### src/rtl/sap_control_sequencer_pkg.sv
// Shared SAP-1 constants: opcodes, control-word bit positions, T-state indices
// and the microcode ROM output record.
package sap_pkg;
  localparam int CON_W = 12;
  localparam int CON_CP = 11;
  localparam int CON_EP = 10;
  localparam int CON_LM = 9;
  localparam int CON_CE = 8;
  localparam int CON_LI = 7;
  localparam int CON_EI = 6;
  localparam int CON_LA = 5;
  localparam int CON_EA = 4;
  localparam int CON_SU = 3;
  localparam int CON_EU = 2;
  localparam int CON_LB = 1;
  localparam int CON_LO = 0;

  localparam logic [3:0] OP_LDA = 4'h0;
  localparam logic [3:0] OP_ADD = 4'h1;
  localparam logic [3:0] OP_SUB = 4'h2;
  localparam logic [3:0] OP_OUT = 4'he;
  localparam logic [3:0] OP_HLT = 4'hf;

  localparam int T_W = 6;
  localparam int T1 = 0;
  localparam int T2 = 1;
  localparam int T3 = 2;
  localparam int T4 = 3;
  localparam int T5 = 4;
  localparam int T6 = 5;

  typedef logic [CON_W-1:0] con_t;

  typedef struct packed {
    con_t con;
    logic last_state;
    logic is_hlt;
    logic is_illegal;
  } ucode_t;

  function automatic logic is_onehot(input logic [T_W-1:0] v);
    return (v != '0) && ((v & (v - T_W'(1))) == '0);
  endfunction
endpackage

### src/rtl/sap_control_sequencer_if.sv
// Ring-counter/IR side <-> sequencer bundle. master drives t/opcode, slave is the sequencer.
interface sap_control_sequencer_if #(parameter int CNT_W = 8);
  import sap_pkg::*;

  logic [T_W-1:0]   t;
  logic [3:0]       opcode;
  logic [CON_W-1:0] con;
  logic             hlt;
  logic             ring_rst;
  logic             illegal;
  logic             t_err;
  logic [CNT_W-1:0] retired;

  modport master (output t, opcode,
                  input  con, hlt, ring_rst, illegal, t_err, retired);
  modport slave  (input  t, opcode,
                  output con, hlt, ring_rst, illegal, t_err, retired);
endinterface

### src/rtl/sap_control_sequencer_ucode_rom.sv
// Pure combinational microcode: {t, opcode} -> control word plus instruction-end/HLT/illegal markers.
module sap_ucode_rom import sap_pkg::*; #(
  parameter bit EARLY_END = 1'b1
) (
  input  logic [T_W-1:0] t,
  input  logic [3:0]     opcode,
  output ucode_t         uc
);
  always_comb begin
    uc = '0;
    if (t[T1]) begin
      uc.con[CON_EP] = 1'b1;
      uc.con[CON_LM] = 1'b1;
    end else if (t[T2]) begin
      uc.con[CON_CP] = 1'b1;
    end else if (t[T3]) begin
      uc.con[CON_CE] = 1'b1;
      uc.con[CON_LI] = 1'b1;
    end else begin
      // Execute phase: opcode is only trusted from T4 on
      case (opcode)
        OP_LDA: begin
          if (t[T4]) begin
            uc.con[CON_EI] = 1'b1;
            uc.con[CON_LM] = 1'b1;
          end else if (t[T5]) begin
            uc.con[CON_CE] = 1'b1;
            uc.con[CON_LA] = 1'b1;
          end
          uc.last_state = EARLY_END ? t[T5] : t[T6];
        end
        OP_ADD, OP_SUB: begin
          if (t[T4]) begin
            uc.con[CON_EI] = 1'b1;
            uc.con[CON_LM] = 1'b1;
          end else if (t[T5]) begin
            uc.con[CON_CE] = 1'b1;
            uc.con[CON_LB] = 1'b1;
          end else if (t[T6]) begin
            uc.con[CON_LA] = 1'b1;
            uc.con[CON_EU] = 1'b1;
            uc.con[CON_SU] = (opcode == OP_SUB);
          end
          uc.last_state = t[T6];
        end
        OP_OUT: begin
          if (t[T4]) begin
            uc.con[CON_EA] = 1'b1;
            uc.con[CON_LO] = 1'b1;
          end
          uc.last_state = EARLY_END ? t[T4] : t[T6];
        end
        OP_HLT: begin
          // HLT never retires, so it never marks a last state
          uc.is_hlt = t[T4];
        end
        default: begin
          uc.is_illegal = t[T4];
          uc.last_state = EARLY_END ? t[T4] : t[T6];
        end
      endcase
    end
  end
endmodule

### src/rtl/sap_control_sequencer.sv
// SAP-1 control sequencer: gates the microcode word, keeps sticky halt/illegal/t_err
// flags, requests early ring-counter restart and counts retired instructions.
module sap_control_sequencer import sap_pkg::*; #(
  parameter bit EARLY_END = 1'b1,
  parameter int CNT_W     = 8
) (
  input  logic                    clk,
  input  logic                    res,
  sap_control_sequencer_if.slave  bus
);
  ucode_t           uc;
  logic             onehot;
  logic             active;
  logic             hlt_q;
  logic             illegal_q;
  logic             t_err_q;
  logic [CNT_W-1:0] retired_q;

  sap_ucode_rom #(.EARLY_END(EARLY_END)) u_rom (
    .t      (bus.t),
    .opcode (bus.opcode),
    .uc     (uc)
  );

  // A bad t vector suppresses outputs in the same cycle it is seen
  assign onehot = is_onehot(bus.t);
  assign active = !res && !hlt_q && !t_err_q && onehot;

  assign bus.con      = active ? uc.con : '0;
  // T6 wraps naturally in the ring counter, so only shorter endings need a request
  assign bus.ring_rst = EARLY_END && active && uc.last_state && !bus.t[T6];
  assign bus.hlt      = hlt_q;
  assign bus.illegal  = illegal_q;
  assign bus.t_err    = t_err_q;
  assign bus.retired  = retired_q;

  always_ff @(posedge clk) begin
    if (res) begin
      hlt_q     <= 1'b0;
      illegal_q <= 1'b0;
      t_err_q   <= 1'b0;
      retired_q <= '0;
    end else begin
      if (!onehot)                   t_err_q   <= 1'b1;
      if (active && uc.is_hlt)       hlt_q     <= 1'b1;
      if (active && uc.is_illegal)   illegal_q <= 1'b1;
      if (active && uc.last_state)   retired_q <= retired_q + CNT_W'(1);
    end
  end
endmodule

### src/flat_wrapper.sv
// flat-port wrapper written by rule: the top's interface ports become plain ports
module sap_control_sequencer_flat import sap_pkg::*;
#(
  parameter bit EARLY_END = 1'b1,
  parameter int CNT_W     = 8
)
  (clk, res, bus_t, bus_opcode, bus_con, bus_hlt, bus_ring_rst, bus_illegal, bus_t_err, bus_retired);
  sap_control_sequencer_if #(.CNT_W(CNT_W)) bus_i ();
  input  logic clk;
  input  logic res;
  input wire logic [$bits(bus_i.t)-1:0] bus_t;
  input wire logic [$bits(bus_i.opcode)-1:0] bus_opcode;
  output wire logic [$bits(bus_i.con)-1:0] bus_con;
  output wire logic [$bits(bus_i.hlt)-1:0] bus_hlt;
  output wire logic [$bits(bus_i.ring_rst)-1:0] bus_ring_rst;
  output wire logic [$bits(bus_i.illegal)-1:0] bus_illegal;
  output wire logic [$bits(bus_i.t_err)-1:0] bus_t_err;
  output wire logic [$bits(bus_i.retired)-1:0] bus_retired;
  assign bus_i.t = bus_t;
  assign bus_i.opcode = bus_opcode;
  assign bus_con = bus_i.con;
  assign bus_hlt = bus_i.hlt;
  assign bus_ring_rst = bus_i.ring_rst;
  assign bus_illegal = bus_i.illegal;
  assign bus_t_err = bus_i.t_err;
  assign bus_retired = bus_i.retired;
  sap_control_sequencer #(.EARLY_END(EARLY_END), .CNT_W(CNT_W)) u_core (.clk(clk), .res(res), .bus(bus_i));
endmodule
### config.mk
export PLATFORM = ihp-sg13g2
export DESIGN_NAME = sap_control_sequencer_flat
export DESIGN_NICKNAME = d
export VERILOG_FILES = /design/src/rtl/sap_control_sequencer_pkg.sv /design/src/rtl/sap_control_sequencer_if.sv /design/src/rtl/sap_control_sequencer_ucode_rom.sv /design/src/rtl/sap_control_sequencer.sv /design/src/flat_wrapper.sv
export SDC_FILE = /design/constraint.sdc
export NUM_CORES = 1
export LEC_CHECK = 0
export ABC_AREA = 1
export BUFFER_PORTS_ARGS = -buffer_cell sg13g2_buf_2
export CAP_MARGIN = 20
export CORE_AREA = 22 22 85 88
export CTS_CLUSTER_SIZE = 8
export DETAILED_ROUTE_END_ITERATION = 16
export DIE_AREA = 0 0 107 110
export GPL_ROUTABILITY_DRIVEN = 0
export MAX_ROUTING_LAYER = Metal4
export PLACE_DENSITY = 0.69
export SLEW_MARGIN = 0
export SYNTH_ARGS = -nofsm -noshare
export SYNTH_HDL_FRONTEND = slang
export SYNTH_SLANG_ARGS = --single-unit
### constraint.sdc
create_clock -name clk -period 1.3 [get_ports clk]
set_clock_uncertainty 0.2 [all_clocks]
set_input_delay 0.195 -clock clk [delete_from_list [all_inputs] [get_ports clk]]
set_output_delay 0.195 -clock clk [all_outputs]
set_load 0.005 [all_outputs]
### ihp-sg13g2_excerpts/config.mk
# From ihp-sg13g2/config.mk (excerpt)
# The design's config.mk overrides what is set with ?=.
export DONT_USE_CELLS += \
sg13g2_lgcp_1 \
sg13g2_sighold \
sg13g2_slgcp_1 \
sg13g2_dfrbp_2
export MIN_ROUTING_LAYER    ?= Metal2
export MAX_ROUTING_LAYER    ?= Metal5
### ihp-sg13g2_excerpts/tech.lef
# From ihp-sg13g2/lef/sg13g2_tech.lef (excerpt)
LAYER Metal1
  TYPE ROUTING ;
  DIRECTION HORIZONTAL ;
  PITCH 0.42 ;
  WIDTH 0.16 ;
END Metal1
LAYER Metal2
  TYPE ROUTING ;
  DIRECTION VERTICAL ;
  PITCH 0.48 ;
  WIDTH 0.20 ;
END Metal2
LAYER Metal3
  TYPE ROUTING ;
  DIRECTION HORIZONTAL ;
  PITCH 0.42 ;
  WIDTH 0.20 ;
END Metal3
LAYER Metal4
  TYPE ROUTING ;
  DIRECTION VERTICAL ;
  PITCH 0.48 ;
  WIDTH 0.20 ;
END Metal4
LAYER Metal5
  TYPE ROUTING ;
  DIRECTION HORIZONTAL ;
  PITCH 0.42 ;
  WIDTH 0.20 ;
END Metal5
# From ihp-sg13g2/lef/sg13g2_stdcell.lef (excerpt)
SITE CoreSite
  CLASS CORE ;
  SIZE 0.48 BY 3.78 ;
END CoreSite
### ihp-sg13g2_excerpts/setRC.tcl
# From ihp-sg13g2/setRC.tcl (excerpt)
# Resistance in kohm and capacitance in pF, per um of wire. Final timing uses extracted values instead.
set_layer_rc -layer Metal2 -resistance 2.53519E-03 -capacitance 1.69121E-04
set_layer_rc -layer Metal3 -resistance 1.54329E-03 -capacitance 1.82832E-04
set_layer_rc -layer Metal4 -resistance 6.31424E-04 -capacitance 1.66454E-04
set_layer_rc -layer Metal5 -resistance 6.84051E-04 -capacitance 8.57431E-05
set_wire_rc -signal -resistance 2.07259E-03 -capacitance 1.73072E-04
set_wire_rc -clock -resistance 2.48603E-03 -capacitance 1.44812E-04
### ihp-sg13g2_excerpts/cells.lib
/* Parts of the Liberty data used for synthesis and timing (excerpt, values as in the source). It
   holds, for a selection of cell families, the type with the most instances after synthesis of run
   1. It also covers part of the worst setup path after synthesis of run 1. Some of that path's arcs
   have their delay table, with only the index points near the path's slews and loads. Other cells,
   attributes and tables are omitted. */
/* ihp-sg13g2/lib/sg13g2_stdcell_typ_1p20V_25C.lib */
library (sg13g2_stdcell_typ_1p20V_25C) {
  delay_model : table_lookup;
  capacitive_load_unit (1,pf);
  leakage_power_unit : "1pW";
  time_unit : "1ns";
  voltage_unit : "1V";
  nom_temperature : 25;
  nom_voltage : 1.2;
  operating_conditions (sg13g2_stdcell_typ_1p20V_25C) {
    process : 1;
    temperature : 25;
    voltage : 1.2;
  }
  lu_table_template (TIMING_DELAY_7x7ds1) {
    variable_1 : input_net_transition;
    variable_2 : total_output_net_capacitance;
  }
  cell (sg13g2_a21oi_2) {
    area : 14.5152;
    cell_leakage_power : 228.946;
    pin (Y) {
      direction : "output";
      function : "!((A1*A2)+B1)";
    }
    pin (A1) {
      direction : "input";
      capacitance : 0.00581304;
    }
    pin (A2) {
      direction : "input";
      capacitance : 0.00608028;
    }
    pin (B1) {
      direction : "input";
      capacitance : 0.00564011;
    }
  }
  cell (sg13g2_buf_8) {
    area : 23.5872;
    pin (X) {
      direction : "output";
      function : "A";
      timing () {
        related_pin : "A";
        timing_sense : positive_unate;
        timing_type : combinational;
        cell_rise (TIMING_DELAY_7x7ds1) {
          index_1 ("0.0966, 0.174, 0.3294");
          index_2 ("0.001, 0.1872");
          values ( \
            "0.0936785, 0.167695", \
            "0.118276, 0.194256", \
            "0.153844, 0.234287" \
          );
        }
      }
    }
    pin (A) {
      direction : "input";
      capacitance : 0.00856578;
    }
  }
  cell (sg13g2_dfrbpq_1) {
    area : 48.9888;
    cell_leakage_power : 510.516;
    pin (Q) {
      direction : "output";
      function : "IQ";
    }
    pin (CLK) {
      direction : "input";
      capacitance : 0.00276968;
    }
    pin (D) {
      direction : "input";
      capacitance : 0.00141962;
    }
    pin (RESET_B) {
      direction : "input";
      capacitance : 0.00508666;
    }
    ff (IQ,IQN) {
      clear : "RESET_B'";
      clocked_on : "CLK";
      next_state : "D";
    }
  }
  cell (sg13g2_inv_1) {
    area : 5.4432;
    cell_leakage_power : 63.0032;
    pin (Y) {
      direction : "output";
      function : "!(A)";
    }
    pin (A) {
      direction : "input";
      capacitance : 0.00286745;
    }
  }
  cell (sg13g2_nand2_1) {
    area : 7.2576;
    cell_leakage_power : 81.2456;
    pin (Y) {
      direction : "output";
      function : "!(A*B)";
    }
    pin (A) {
      direction : "input";
      capacitance : 0.00288593;
    }
    pin (B) {
      direction : "input";
      capacitance : 0.00297812;
    }
  }
  cell (sg13g2_nand2_2) {
    area : 10.8864;
    pin (Y) {
      direction : "output";
      function : "!(A*B)";
      timing () {
        related_pin : "A";
        timing_sense : negative_unate;
        timing_type : combinational;
        cell_fall (TIMING_DELAY_7x7ds1) {
          index_1 ("0.0186, 0.0966, 0.174");
          index_2 ("0.001, 0.0468");
          values ( \
            "0.027759, 0.128487", \
            "0.0486642, 0.169885", \
            "0.0604594, 0.205843" \
          );
        }
      }
    }
    pin (A) {
      direction : "input";
      capacitance : 0.00559162;
    }
    pin (B) {
      direction : "input";
      capacitance : 0.00571313;
    }
  }
  cell (sg13g2_nor2_1) {
    area : 7.2576;
    cell_leakage_power : 82.9235;
    pin (Y) {
      direction : "output";
      function : "!(A+B)";
    }
    pin (A) {
      direction : "input";
      capacitance : 0.00304068;
    }
    pin (B) {
      direction : "input";
      capacitance : 0.00291906;
    }
  }
  cell (sg13g2_nor2_2) {
    area : 10.8864;
    pin (Y) {
      direction : "output";
      function : "!(A+B)";
      timing () {
        related_pin : "A";
        timing_sense : negative_unate;
        timing_type : combinational;
        cell_fall (TIMING_DELAY_7x7ds1) {
          index_1 ("0.0186, 0.0966");
          index_2 ("0.001, 0.0234");
          values ( \
            "0.0236448, 0.0508169", \
            "0.0488899, 0.091966" \
          );
        }
      }
    }
    pin (A) {
      direction : "input";
      capacitance : 0.00580332;
    }
    pin (B) {
      direction : "input";
      capacitance : 0.00560432;
    }
  }
  cell (sg13g2_nor3_2) {
    area : 16.3296;
    pin (Y) {
      direction : "output";
      function : "!(A+B+C)";
      timing () {
        related_pin : "A";
        timing_sense : negative_unate;
        timing_type : combinational;
        cell_rise (TIMING_DELAY_7x7ds1) {
          index_1 ("0.0186, 0.0966, 0.174");
          index_2 ("0.001, 0.0468");
          values ( \
            "0.0698204, 0.274513", \
            "0.0948904, 0.301871", \
            "0.109775, 0.323608" \
          );
        }
      }
    }
    pin (A) {
      direction : "input";
      capacitance : 0.00575969;
    }
    pin (B) {
      direction : "input";
      capacitance : 0.0057518;
    }
    pin (C) {
      direction : "input";
      capacitance : 0.00557185;
    }
  }
}
## Use of the excerpt's cells after synthesis of run 1

Cells by type:

| cell | number | area (µm²) |
|---|---|---|
| nand2_1 | 31 | 225.0 |
| nor2_1 | 22 | 159.7 |
| inv_1 | 18 | 98.0 |
| dfrbpq_1 | 11 | 538.9 |
| a21oi_2 | 7 | 101.6 |
| nand2_2 | 6 | 65.3 |
| nor2_2 | 5 | 54.4 |
| buf_8 | 1 | 23.6 |
| nor3_2 | 1 | 16.3 |
| other types (14) | 30 | 290.3 |
| all cells | 132 | 1573.1 |

## Cell delays on the worst setup path before layout of run 1

OpenSTA, ideal clock, no wires.

- Kind: input to register
- Arrival at the input port: 0.1950 ns

Arcs:

| cell | pins | edge in and out | input slew (ns) | fanout | output load (pF) | arc delay (ns) |
|---|---|---|---|---|---|---|
| nor3_2 | A -> Y | fall -> rise | 0.0000 | 4 | 0.0122 | 0.1139 |
| nand3_1 | A -> Y | rise -> fall | 0.1109 | 3 | 0.0107 | 0.1380 |
| nand2_2 | B -> Y | fall -> rise | 0.1224 | 2 | 0.0058 | 0.0626 |
| nand3_1 | A -> Y | rise -> fall | 0.0445 | 6 | 0.0200 | 0.1715 |
| nor2_2 | A -> Y | fall -> rise | 0.1870 | 4 | 0.0175 | 0.1406 |
| buf_8 | A -> X | rise -> rise | 0.1059 | 10 | 0.0544 | 0.1179 |
| nand2_2 | A -> Y | rise -> fall | 0.0436 | 1 | 0.0028 | 0.0388 |
| nand2_1 | A -> Y | fall -> rise | 0.0263 | 1 | 0.0058 | 0.0389 |
| nor2_2 | A -> Y | rise -> fall | 0.0417 | 1 | 0.0014 | 0.0317 |

- Data arrival time: 1.0490 ns
- Data required time: 0.9829 ns
- Path slack: -0.0661 ns

==> results of run 1 <==
==> layer usage <==
metal,share of wire,vias up
Metal5,0,-
Metal4,0.029,0
Metal3,0.40,24
Metal2,0.57,479
Metal1,-,618
==> power breakdown <==
group          internal, W  switching [W]
Clock            0.0000486      0.0000779
Sequential        0.000455    0.000000812
Combinational    0.0000559      0.0000540
Total             0.000559       0.000133
==> area by class of cell <==
| class | count | share of cell area |
|---|---|---|
| multi-input combinational | 100 | 0.387 |
| clock buffer | 3 | 0.0104 |
| sequential | 11 | 0.206 |
| timing repair buffer | 91 | 0.326 |
| clock inverter | 1 | 0.00208 |
| tie | 11 | 0.0305 |
| inverter | 18 | 0.0375 |
==> tightest hold or removal path, delay by kind of cell (launching register included) <==
kind / cells / cell delay (ns)
and+or+nand+nor: 1 / 0.03
DFF: 1 / 0.19
AOI/OAI and AO/OA: 1 / 0.05
==> stage by stage <==
stage,setup TNS [ns],power [W],std cells,instance area [um^2]
floorplan,-0.475,0.000498,142,1650
global placement,-2.49,0.000545,222,2300
detailed placement,-3.85,0.000548,222,2300
CTS,-1.21,0.000685,234,2540
global route,-2.81,0.000713,235,2610
finish,-1.71,0.000692,235,2610
==> final timing paths <==
| kind | from | slack, ns | endpoint | cells after the start |
|---|---|---|---|---|
| max reg2reg | u_core.bus.retired[1]$_SDFFE_PP0P_ | 0.05 | u_core.bus.retired[7]$_SDFFE_PP0P_ | 8 |
| min | u_core.bus.illegal$_SDFFE_PP0P_ | 0.1 | u_core.bus.illegal$_SDFFE_PP0P_ | 2 |
| min reg2reg | u_core.bus.illegal$_SDFFE_PP0P_ | 0.1 | u_core.bus.illegal$_SDFFE_PP0P_ | 2 |
| max | bus_t[2] | -0.17 | bus_con[8] | 10 |
==> flip-flops by register name, indices dropped and copies added, names as in the netlist <==
register,count
u_core.bus.retired,8
u_core.bus.illegal,1
u_core.bus.t_err,1
u_core.bus.hlt,1
==> kinds of logic (layout without fill, tap and decap cells) <==
logic type	Yosys count	in the layout	share of synthesized area
compound gates	13	13	0.0992
xor+xnor	2	2	0.0185
buf+inv	20	113	0.0819
flops	11	11	0.343
other cells	1	11	0.00461
simple gates	85	85	0.453
==> cells in the final DEF, fill, tap and decap left out, types with 2 or more instances in the layout <==
cell type | Yosys | final
buf_1 | 1 | 49
nand2_2 | 6 | 20
buf_16 | 0 | 2
dfrbpq_1 | 11 | 11
o21ai_1 | 3 | 3
nand3_1 | 7 | 7
nor2_1 | 22 | 13
buf_8 | 1 | 3
inv_1 | 18 | 19
a21oi_2 | 7 | 8
nor2b_1 | 3 | 2
nor2_2 | 5 | 14
nor3_2 | 1 | 4
buf_2 | 0 | 40
a21oi_1 | 3 | 2
nand2_1 | 31 | 17
tiehi | 1 | 11
nand4_1 | 2 | 2
==> repair_timing <==
item,4_1_cts,5_1_grt
hold endpoints to repair,0,0
setup buffers,10,5
pin swaps,8,9
setup endpoints to repair,16,23
gates resized for setup,26,11
==> impl_metrics.toml, run 1 <==
[outcome]
status = "finished with violations"
violations = "negative setup slack"

[synthesis]
syn_area_per_cell_um2 = 11.9
synth_cell_types = 23
yosysTopAreaCell = "dfrbpq_1"
syn-cell-area_um2 = 1570
postSynthCellCount = 132
yosysWarnings = 1
yosysMostFrequentCell = "nand2_1"
synthFlopType = "dfrbpq_1"
netlist.area_leader.share = 0.343
yosys_register_bits = 11
yosysSeqAreaShare = 0.343
ys_top_cells_by_count = "nand2_1 (31), nor2_1 (22), inv_1 (18)"
synthTopCellsByArea = "dfrbpq_1 (34%), nand2_1 (14%), nor2_1 (10%)"

[setup_path]
critPathKind = "in -> out"
start_kind = "primary input"
crit_chain = "buf_16 -> nor3_2 -> buf_2 -> o21ai_1 -> nand2_2 -> nand2_2 -> nor2b_2 -> nand2b_1 -> o21ai_1 -> buf_2"
critical_path_buf_inv_count = 3
cp_max_fo = 4
critical-path-max-stage-delay_ns = 0.12
crit_arrival_ns = 1.08
slowest_stage = "nand2b_1"
crit_required_ns = 0.90
critPathTopFamily = "simple AND/OR/NAND/NOR gates"
end_kind = "output pin"

[clocking]
holdBufCountCts = 0
cts_max_level = 1
clock_sinks = 11
clkTransAtPathRegs_ns = 0.07
cts-root-buf = "buf_2"
cts_tree = "built"
worstSkewPairLatency_ns = 0.17
cts.path.max_buffers = 2
cts_made_buffers = 3

[timing]
rsz0062_at_grt = "true"
worst_slew_pin_slew_ns = 0.180
drv_fanout = 0
final_max_slew_viol_count = 0
finalHoldViolCount = 0
period_needed_ns = 1.47
setup_viol = 13
max_freq_ghz = 0.678
relSlewSlack = 0.928
setup_ws_ns = -0.174
finalCritPeriodShare = 1.13
holdWs_ns = 0.0991

[finish]
final_nets = 248
diodes = 0
register_area_um2 = 539
multi_input_area_um2 = 1010
filler_cell_count = 242
drive_gt1_frac = 0.391
fin_util = 0.647
area_delta_synth_final_pct = 66.2

[run]
drv_cap = 0

[pwr]
p_leak_nw = 102
ir_drop_mv = 2.81
p_per_area_nw_per_um2 = 265

[global_routing]
grt_max_degree = 9
grt_pass1_vias = 1151
grtUsagemetal2 = 0.148
track_usage = 0.0733
use_metal3 = 0.0723
grt_pass1_wl_um = 6850
use_metal4 = 0
antenna_found_initial = 0
grt_overflow = 0
busiest_layer = "Metal2"

[place]
dpl.hpwl_um = 3540
pre_cts_slack_ns = -0.247
portBuffers = 35

[route]
wl_metal3_um = 1790
routed_wl_um = 4440
first_iter_violations = 63
wl_metal4_um = 130
ant_nets = 0
dr.pass1.iters = 4
vias = 1121
metal2Wirelength_um = 2520
routed_via_density = 4.77
post-route-drc-count = 0
wire_per_inst_um = 18.9

[floorplanning]
ios = 36
die_h_um = 110
dieWidth_um = 107
initial_core_util = 0.389
fp-row-count = 17
well_tap_count = 0
core_area_um2 = 4040
die-area_um2 = 11800

[worst_hold_path]
min_path_type = "reg -> reg"
No activity file was read; power rests on OpenSTA's default activity.
==> inputs of run 2 (changes only) <==
CAP_MARGIN = 0   (was 20)
PLACE_DENSITY = 0.66   (was 0.69)
RECOVER_POWER = 25   (was not set)
clock period = 1.9 ns   (was 1.3 ns; I/O delays follow)
==> run 2 against run 1 <==
  * Total power fell by 37%
  * Routed wire length fell by 23%
  * Critical path type unchanged
  * The flow now finishes without violations
  * Die area did not move
  * Via count decreased by 17%
  * Flip-flop and latch count unchanged
  * Register-to-register slack gained 0.35 ns
  * Sequential share of layout area rose by 6.5 points
  * Sequential power shrank 31%
  * Utilization down 15 points
  * Count of clock-buffer cells in the layout unchanged
  * Global-route usage is 1.5 points lower
  * Hold slack worse by 0.0066 ns
==> impl_metrics.toml, run 2 (synthesis gave the netlist of run 1 again) <==
[floorplanning]
well_tap_count = 0
dieWidth_um = 107
die_h_um = 110
ios = 36
core_area_um2 = 4040
fp-row-count = 17
die-area_um2 = 11800
initial_core_util = 0.389

[clocking]
worstSkewPairLatency_ns = 0.17
clock_sinks = 11
cts.path.max_buffers = 2
cts_tree = "built"
cts_max_level = 1
cts_made_buffers = 3
cts-root-buf = "buf_2"
holdBufCountCts = 0
clkTransAtPathRegs_ns = 0.06

[finish]
largest_reg_flops = 8
layout.cells.non_filler = 184
final_common_cell = "nand2_1"
final_nets = 197
area_delta_synth_final_pct = 26.5
register_area_um2 = 539
drive_gt1_frac = 0.272
filler_cell_count = 262
final_cell_mix = "nand2_1 (31), buf_2 (30), nor2_1 (22)"
multi_input_area_um2 = 902
diodes = 0

[route]
routed_via_density = 5.07
dr.pass1.iters = 4
wl_metal3_um = 1370
vias = 932
top_layer = "Metal4"
wire_per_inst_um = 18.7
routed_wl_um = 3440
ant_nets = 0
first_iter_violations = 49
metal2Wirelength_um = 1970
post-route-drc-count = 0
wl_metal4_um = 102

[pwr]
ir_drop_mv = 3.10
p_leak_nw = 133
p_per_area_nw_per_um2 = 220

[timing]
finalCritPeriodShare = 0.950
setup_ws_ns = 0.0954
worst_slew_pin_slew_ns = 0.290
max_freq_ghz = 0.554
setup_viol = 0
rsz0062_at_grt = "false"
final_max_slew_viol_count = 0
drv_fanout = 0
relSlewSlack = 0.884
fin_setup_tns_ns = 0
holdWs_ns = 0.0925
finalHoldViolCount = 0
period_needed_ns = 1.80

[global_routing]
grt_pass1_vias = 918
track_usage = 0.0586
grt_max_degree = 9
antenna_found_initial = 0
grt_overflow = 0
grt_pass1_wl_um = 5520

[setup_path]
start_kind = "primary input"
r2r-start = "u_core.bus.retired[0]$_SDFFE_PP0P_"
r2r_slack_ns = 0.40
critPathKind = "in -> out"
crit_arrival_ns = 1.32
end_kind = "output pin"
crit_required_ns = 1.41
cp_max_fo = 6
reg2reg_depth = 9
reg2reg_to = "u_core.bus.retired[7]$_SDFFE_PP0P_"

[worst_hold_path]
min_path_type = "reg -> reg"
hold_path_end = "u_core.bus.illegal$_SDFFE_PP0P_"
worstHoldStart = "u_core.bus.illegal$_SDFFE_PP0P_"
min_delay_path_depth = 2

[place]
dp.cells = 178
pre_cts_slack_ns = 0.0727
dpl.hpwl_um = 2970
portBuffers = 35

[run]
drv_cap = 0

[outcome]
status = "finished, final reports clean"
## run 2: changes by cell type in the layout (fill, tap and decap cells not counted)
| cell | delta |
|---|---|
| nor3_1 | +3 |
| buf_8 | -3 |
| nand2_2 | -14 |
| buf_16 | -2 |
| buf_1 | -36 |
| nor2_2 | -9 |
| a21oi_1 | +1 |
| buf_2 | -10 |
| nor2_1 | +9 |
| nand2_1 | +14 |
| nor3_2 | -3 |
| a21oi_2 | -1 |
## run 2: layer usage
layer | GRT usage | up-vias
Metal1 | - | 513
Metal2 | 0.118 | 402
Metal3 | 0.0580 | 17
Metal4 | 0 | 0
Metal5 | - | -
## run 2: worst max-delay path, stage by stage
cell	delay, ns
buf_2	0.08
nor3_2	0.16
nand3_1	0.17
nand2_2	0.07
nand3_1	0.24
nor2_1	0.13
inv_1	0.05
o21ai_1	0.04
buf_2	0.09
## run 2: layout make-up
class	count	area share
tie cells	11	0.0401
flip-flops and latches	11	0.271
inverters	18	0.0492
repair buffers	40	0.170
clock inverters	1	0.00273
clock buffers	3	0.0137
multi-input cells	100	0.453
## run 2: how the worst max path moves through the flow
| stage | startpoint | to | slack [ns] | depth (start not counted) |
|---|---|---|---|---|
| 2_1_floorplan | bus_t[1] | bus_con[9] | 0.38 | 8 |
| 3_3_place_gp | bus_t[1] | u_core.bus.retired[2]$_SDFFE_PP0P_ | 0.14 | 9 |
| 3_5_place_dp | bus_t[1] | bus_ring_rst | 0.07 | 9 |
| 4_1_cts | bus_t[1] | bus_ring_rst | 0.06 | 9 |
| 5_1_grt | bus_t[1] | bus_con[8] | 0.02 | 9 |
| 6_report | bus_t[1] | bus_con[8] | 0.1 | 9 |
## run 2: report_power, final
| group | switching (W) | total, W | internal, W |
|---|---|---|---|
| sequential | 0.000000568 | 0.000312 | 0.000312 |
| combinational | 0.0000270 | 0.0000433 | 0.0000163 |
| clock | 0.0000492 | 0.0000825 | 0.0000332 |
| total | 0.0000768 | 0.000438 | 0.000361 |
## run 2: per-stage QoR
stage | instance area, um^2 | total power [W] | utilization
after floorplan | 1650 | 0.000341 | -
after global placement | 1950 | 0.000360 | 0.484
after detailed placement | 1950 | 0.000361 | 0.484
after CTS | 1990 | 0.000441 | 0.492
after global routing | 1990 | 0.000456 | 0.493
final | 1990 | 0.000438 | 0.493
## run 2: timing repair
| action | in CTS | in global routing |
|---|---|---|
| resized for setup | 0 | 1 |
| setup buffers | 0 | 2 |
| endpoints found under the setup margin | 0 | 4 |
==> inputs of run 3 (changes only) <==
BUFFER_PORTS_ARGS = -buffer_cell sg13g2_buf_4   (was -buffer_cell sg13g2_buf_2)
CAP_MARGIN = not set   (was 0)
==> run 3 against run 2 <==
  * Sequential power is essentially flat
  * Sequential share of layout area fell by 2.5 points
  * Combinational power grew 14%
  * Flip-flop and latch count is the same
  * Hold slack worse by 0.017 ns
  * Non-clock buffer count did not move
  * Utilization is 5.1 points higher
  * Via count is 3.5% lower
  * Count of clock-buffer cells in the layout unchanged
  * Routed wire length about the same
  * Largest cell class unchanged
  * Largest power group unchanged
  * Highest routed layer unchanged
==> impl_metrics.toml, run 3 (synthesis gave the netlist of run 1 again) <==
[timing]
max_freq_ghz = 0.554
worst_slew_pin_slew_ns = 0.283
period_needed_ns = 1.81
setup_viol = 0
fin_setup_tns_ns = 0
holdWs_ns = 0.0758
finalHoldViolCount = 0
final_max_slew_viol_count = 0
relSlewSlack = 0.887
drv_fanout = 0
rsz0062_at_grt = "false"
finalCritPeriodShare = 0.950

[place]
portBuffers = 35
dpl.hpwl_um = 3020

[pwr]
p_per_area_nw_per_um2 = 202
ir_drop_mv = 1.98
p_leak_nw = 123

[clocking]
cts_made_buffers = 3
clkTransAtPathRegs_ns = 0.07
cts.path.max_buffers = 2
cts-root-buf = "buf_2"
cts_max_level = 1
worstSkewPairLatency_ns = 0.16
clock_sinks = 11
holdBufCountCts = 0
cts_tree = "built"

[global_routing]
track_usage = 0.0570
busiest_layer = "Metal2"
grt_overflow = 0
antenna_found_initial = 0
use_metal4 = 0
grtUsagemetal2 = 0.109
grt_pass1_wl_um = 5430
grt_max_degree = 9
use_metal3 = 0.0605
grt_pass1_vias = 927

[finish]
drive_gt1_frac = 0.272
final_nets = 197
area_delta_synth_final_pct = 39.6
filler_cell_count = 262
final_common_cell = "nand2_1"
register_area_um2 = 539
diodes = 0
multi_input_area_um2 = 902
largest_reg_flops = 8
final_cell_mix = "nand2_1 (31), buf_4 (27), nor2_1 (22)"

[floorplanning]
die_h_um = 110
die-area_um2 = 11800
well_tap_count = 0
initial_core_util = 0.389
fp-row-count = 17
core_area_um2 = 4040
dieWidth_um = 107
ios = 36

[setup_path]
crit_required_ns = 1.41
slowest_stage = "nand3_1"
crit_arrival_ns = 1.32
critical-path-max-stage-delay_ns = 0.19
start_kind = "primary input"
end_kind = "output pin"
cp_max_fo = 4
crit_chain = "buf_4 -> nor3_2 -> nand3_1 -> nand2_2 -> nand3_1 -> buf_1 -> nor3_1 -> buf_4"
critPathKind = "in -> out"

[route]
dr.pass1.iters = 4
wire_per_inst_um = 18.7
routed_via_density = 4.89
first_iter_violations = 33
vias = 899
routed_wl_um = 3440
ant_nets = 0
post-route-drc-count = 0

[worst_hold_path]
min_path_type = "in -> reg"

[outcome]
status = "finished, final reports clean"

[run]
drv_cap = 0
## run 3: cell count changes in the layout (fill, tap and decap cells not counted)
cell,change
buf_4,+27
buf_1,-8
buf_2,-27
dlygate4sd2_1,+8
## run 3: through the flow
stage               cells  cell area [um^2]   util  setup slack [ns]  power (W)
floorplan             142              1650      -             0.379   0.000341
global placement      179              2150  0.533             0.146   0.000366
detailed placement    179              2150  0.533            0.0600   0.000367
CTS                   183              2180  0.541            0.0565   0.000448
global route          184              2200  0.543            0.0404   0.000462
finish                184              2200  0.543            0.0945   0.000443
## run 3: final cells by class
type / count / share of cell area
Clock buffer: 3 / 0.0124
Inverter: 18 / 0.0446
Multi-Input combinational cell: 100 / 0.411
Sequential cell: 11 / 0.245
Tie cell: 11 / 0.0364
Clock inverter: 1 / 0.00248
Timing Repair Buffer: 40 / 0.248
## run 3: per-layer routing
layer   up-vias  wire, um
Metal3       10      1420
Metal4        0        39
Metal2      374      1980
Metal1      515         -
Metal5        -         0
## run 3: what timing repair did
item,in CTS,in global routing
endpoints found under the setup margin,0,5
setup buffers,0,1
gates resized for setup,0,1
## run 3: worst paths after layout
check,start,to,slack (ns),cells past startpoint
setup / recovery,bus_t[1],bus_con[3],0.09,8
hold / removal,res,u_core.bus.retired[7]$_SDFFE_PP0P_,0.08,2
setup reg to reg,u_core.bus.retired[0]$_SDFFE_PP0P_,u_core.bus.retired[7]$_SDFFE_PP0P_,0.39,9
hold reg to reg,u_core.bus.illegal$_SDFFE_PP0P_,u_core.bus.illegal$_SDFFE_PP0P_,0.09,2
## run 3: power by group
| group | internal [W] | switching [W] | total (W) |
|---|---|---|---|
| clock | 0.0000332 | 0.0000483 | 0.0000815 |
| combinational | 0.0000222 | 0.0000270 | 0.0000492 |
| sequential | 0.000311 | 0.000000562 | 0.000312 |
## run 3: worst max-delay path, delay by kind of cell
family,cells,cell delay (ns)
buf+inv,3,0.34
simple gates,5,0.70
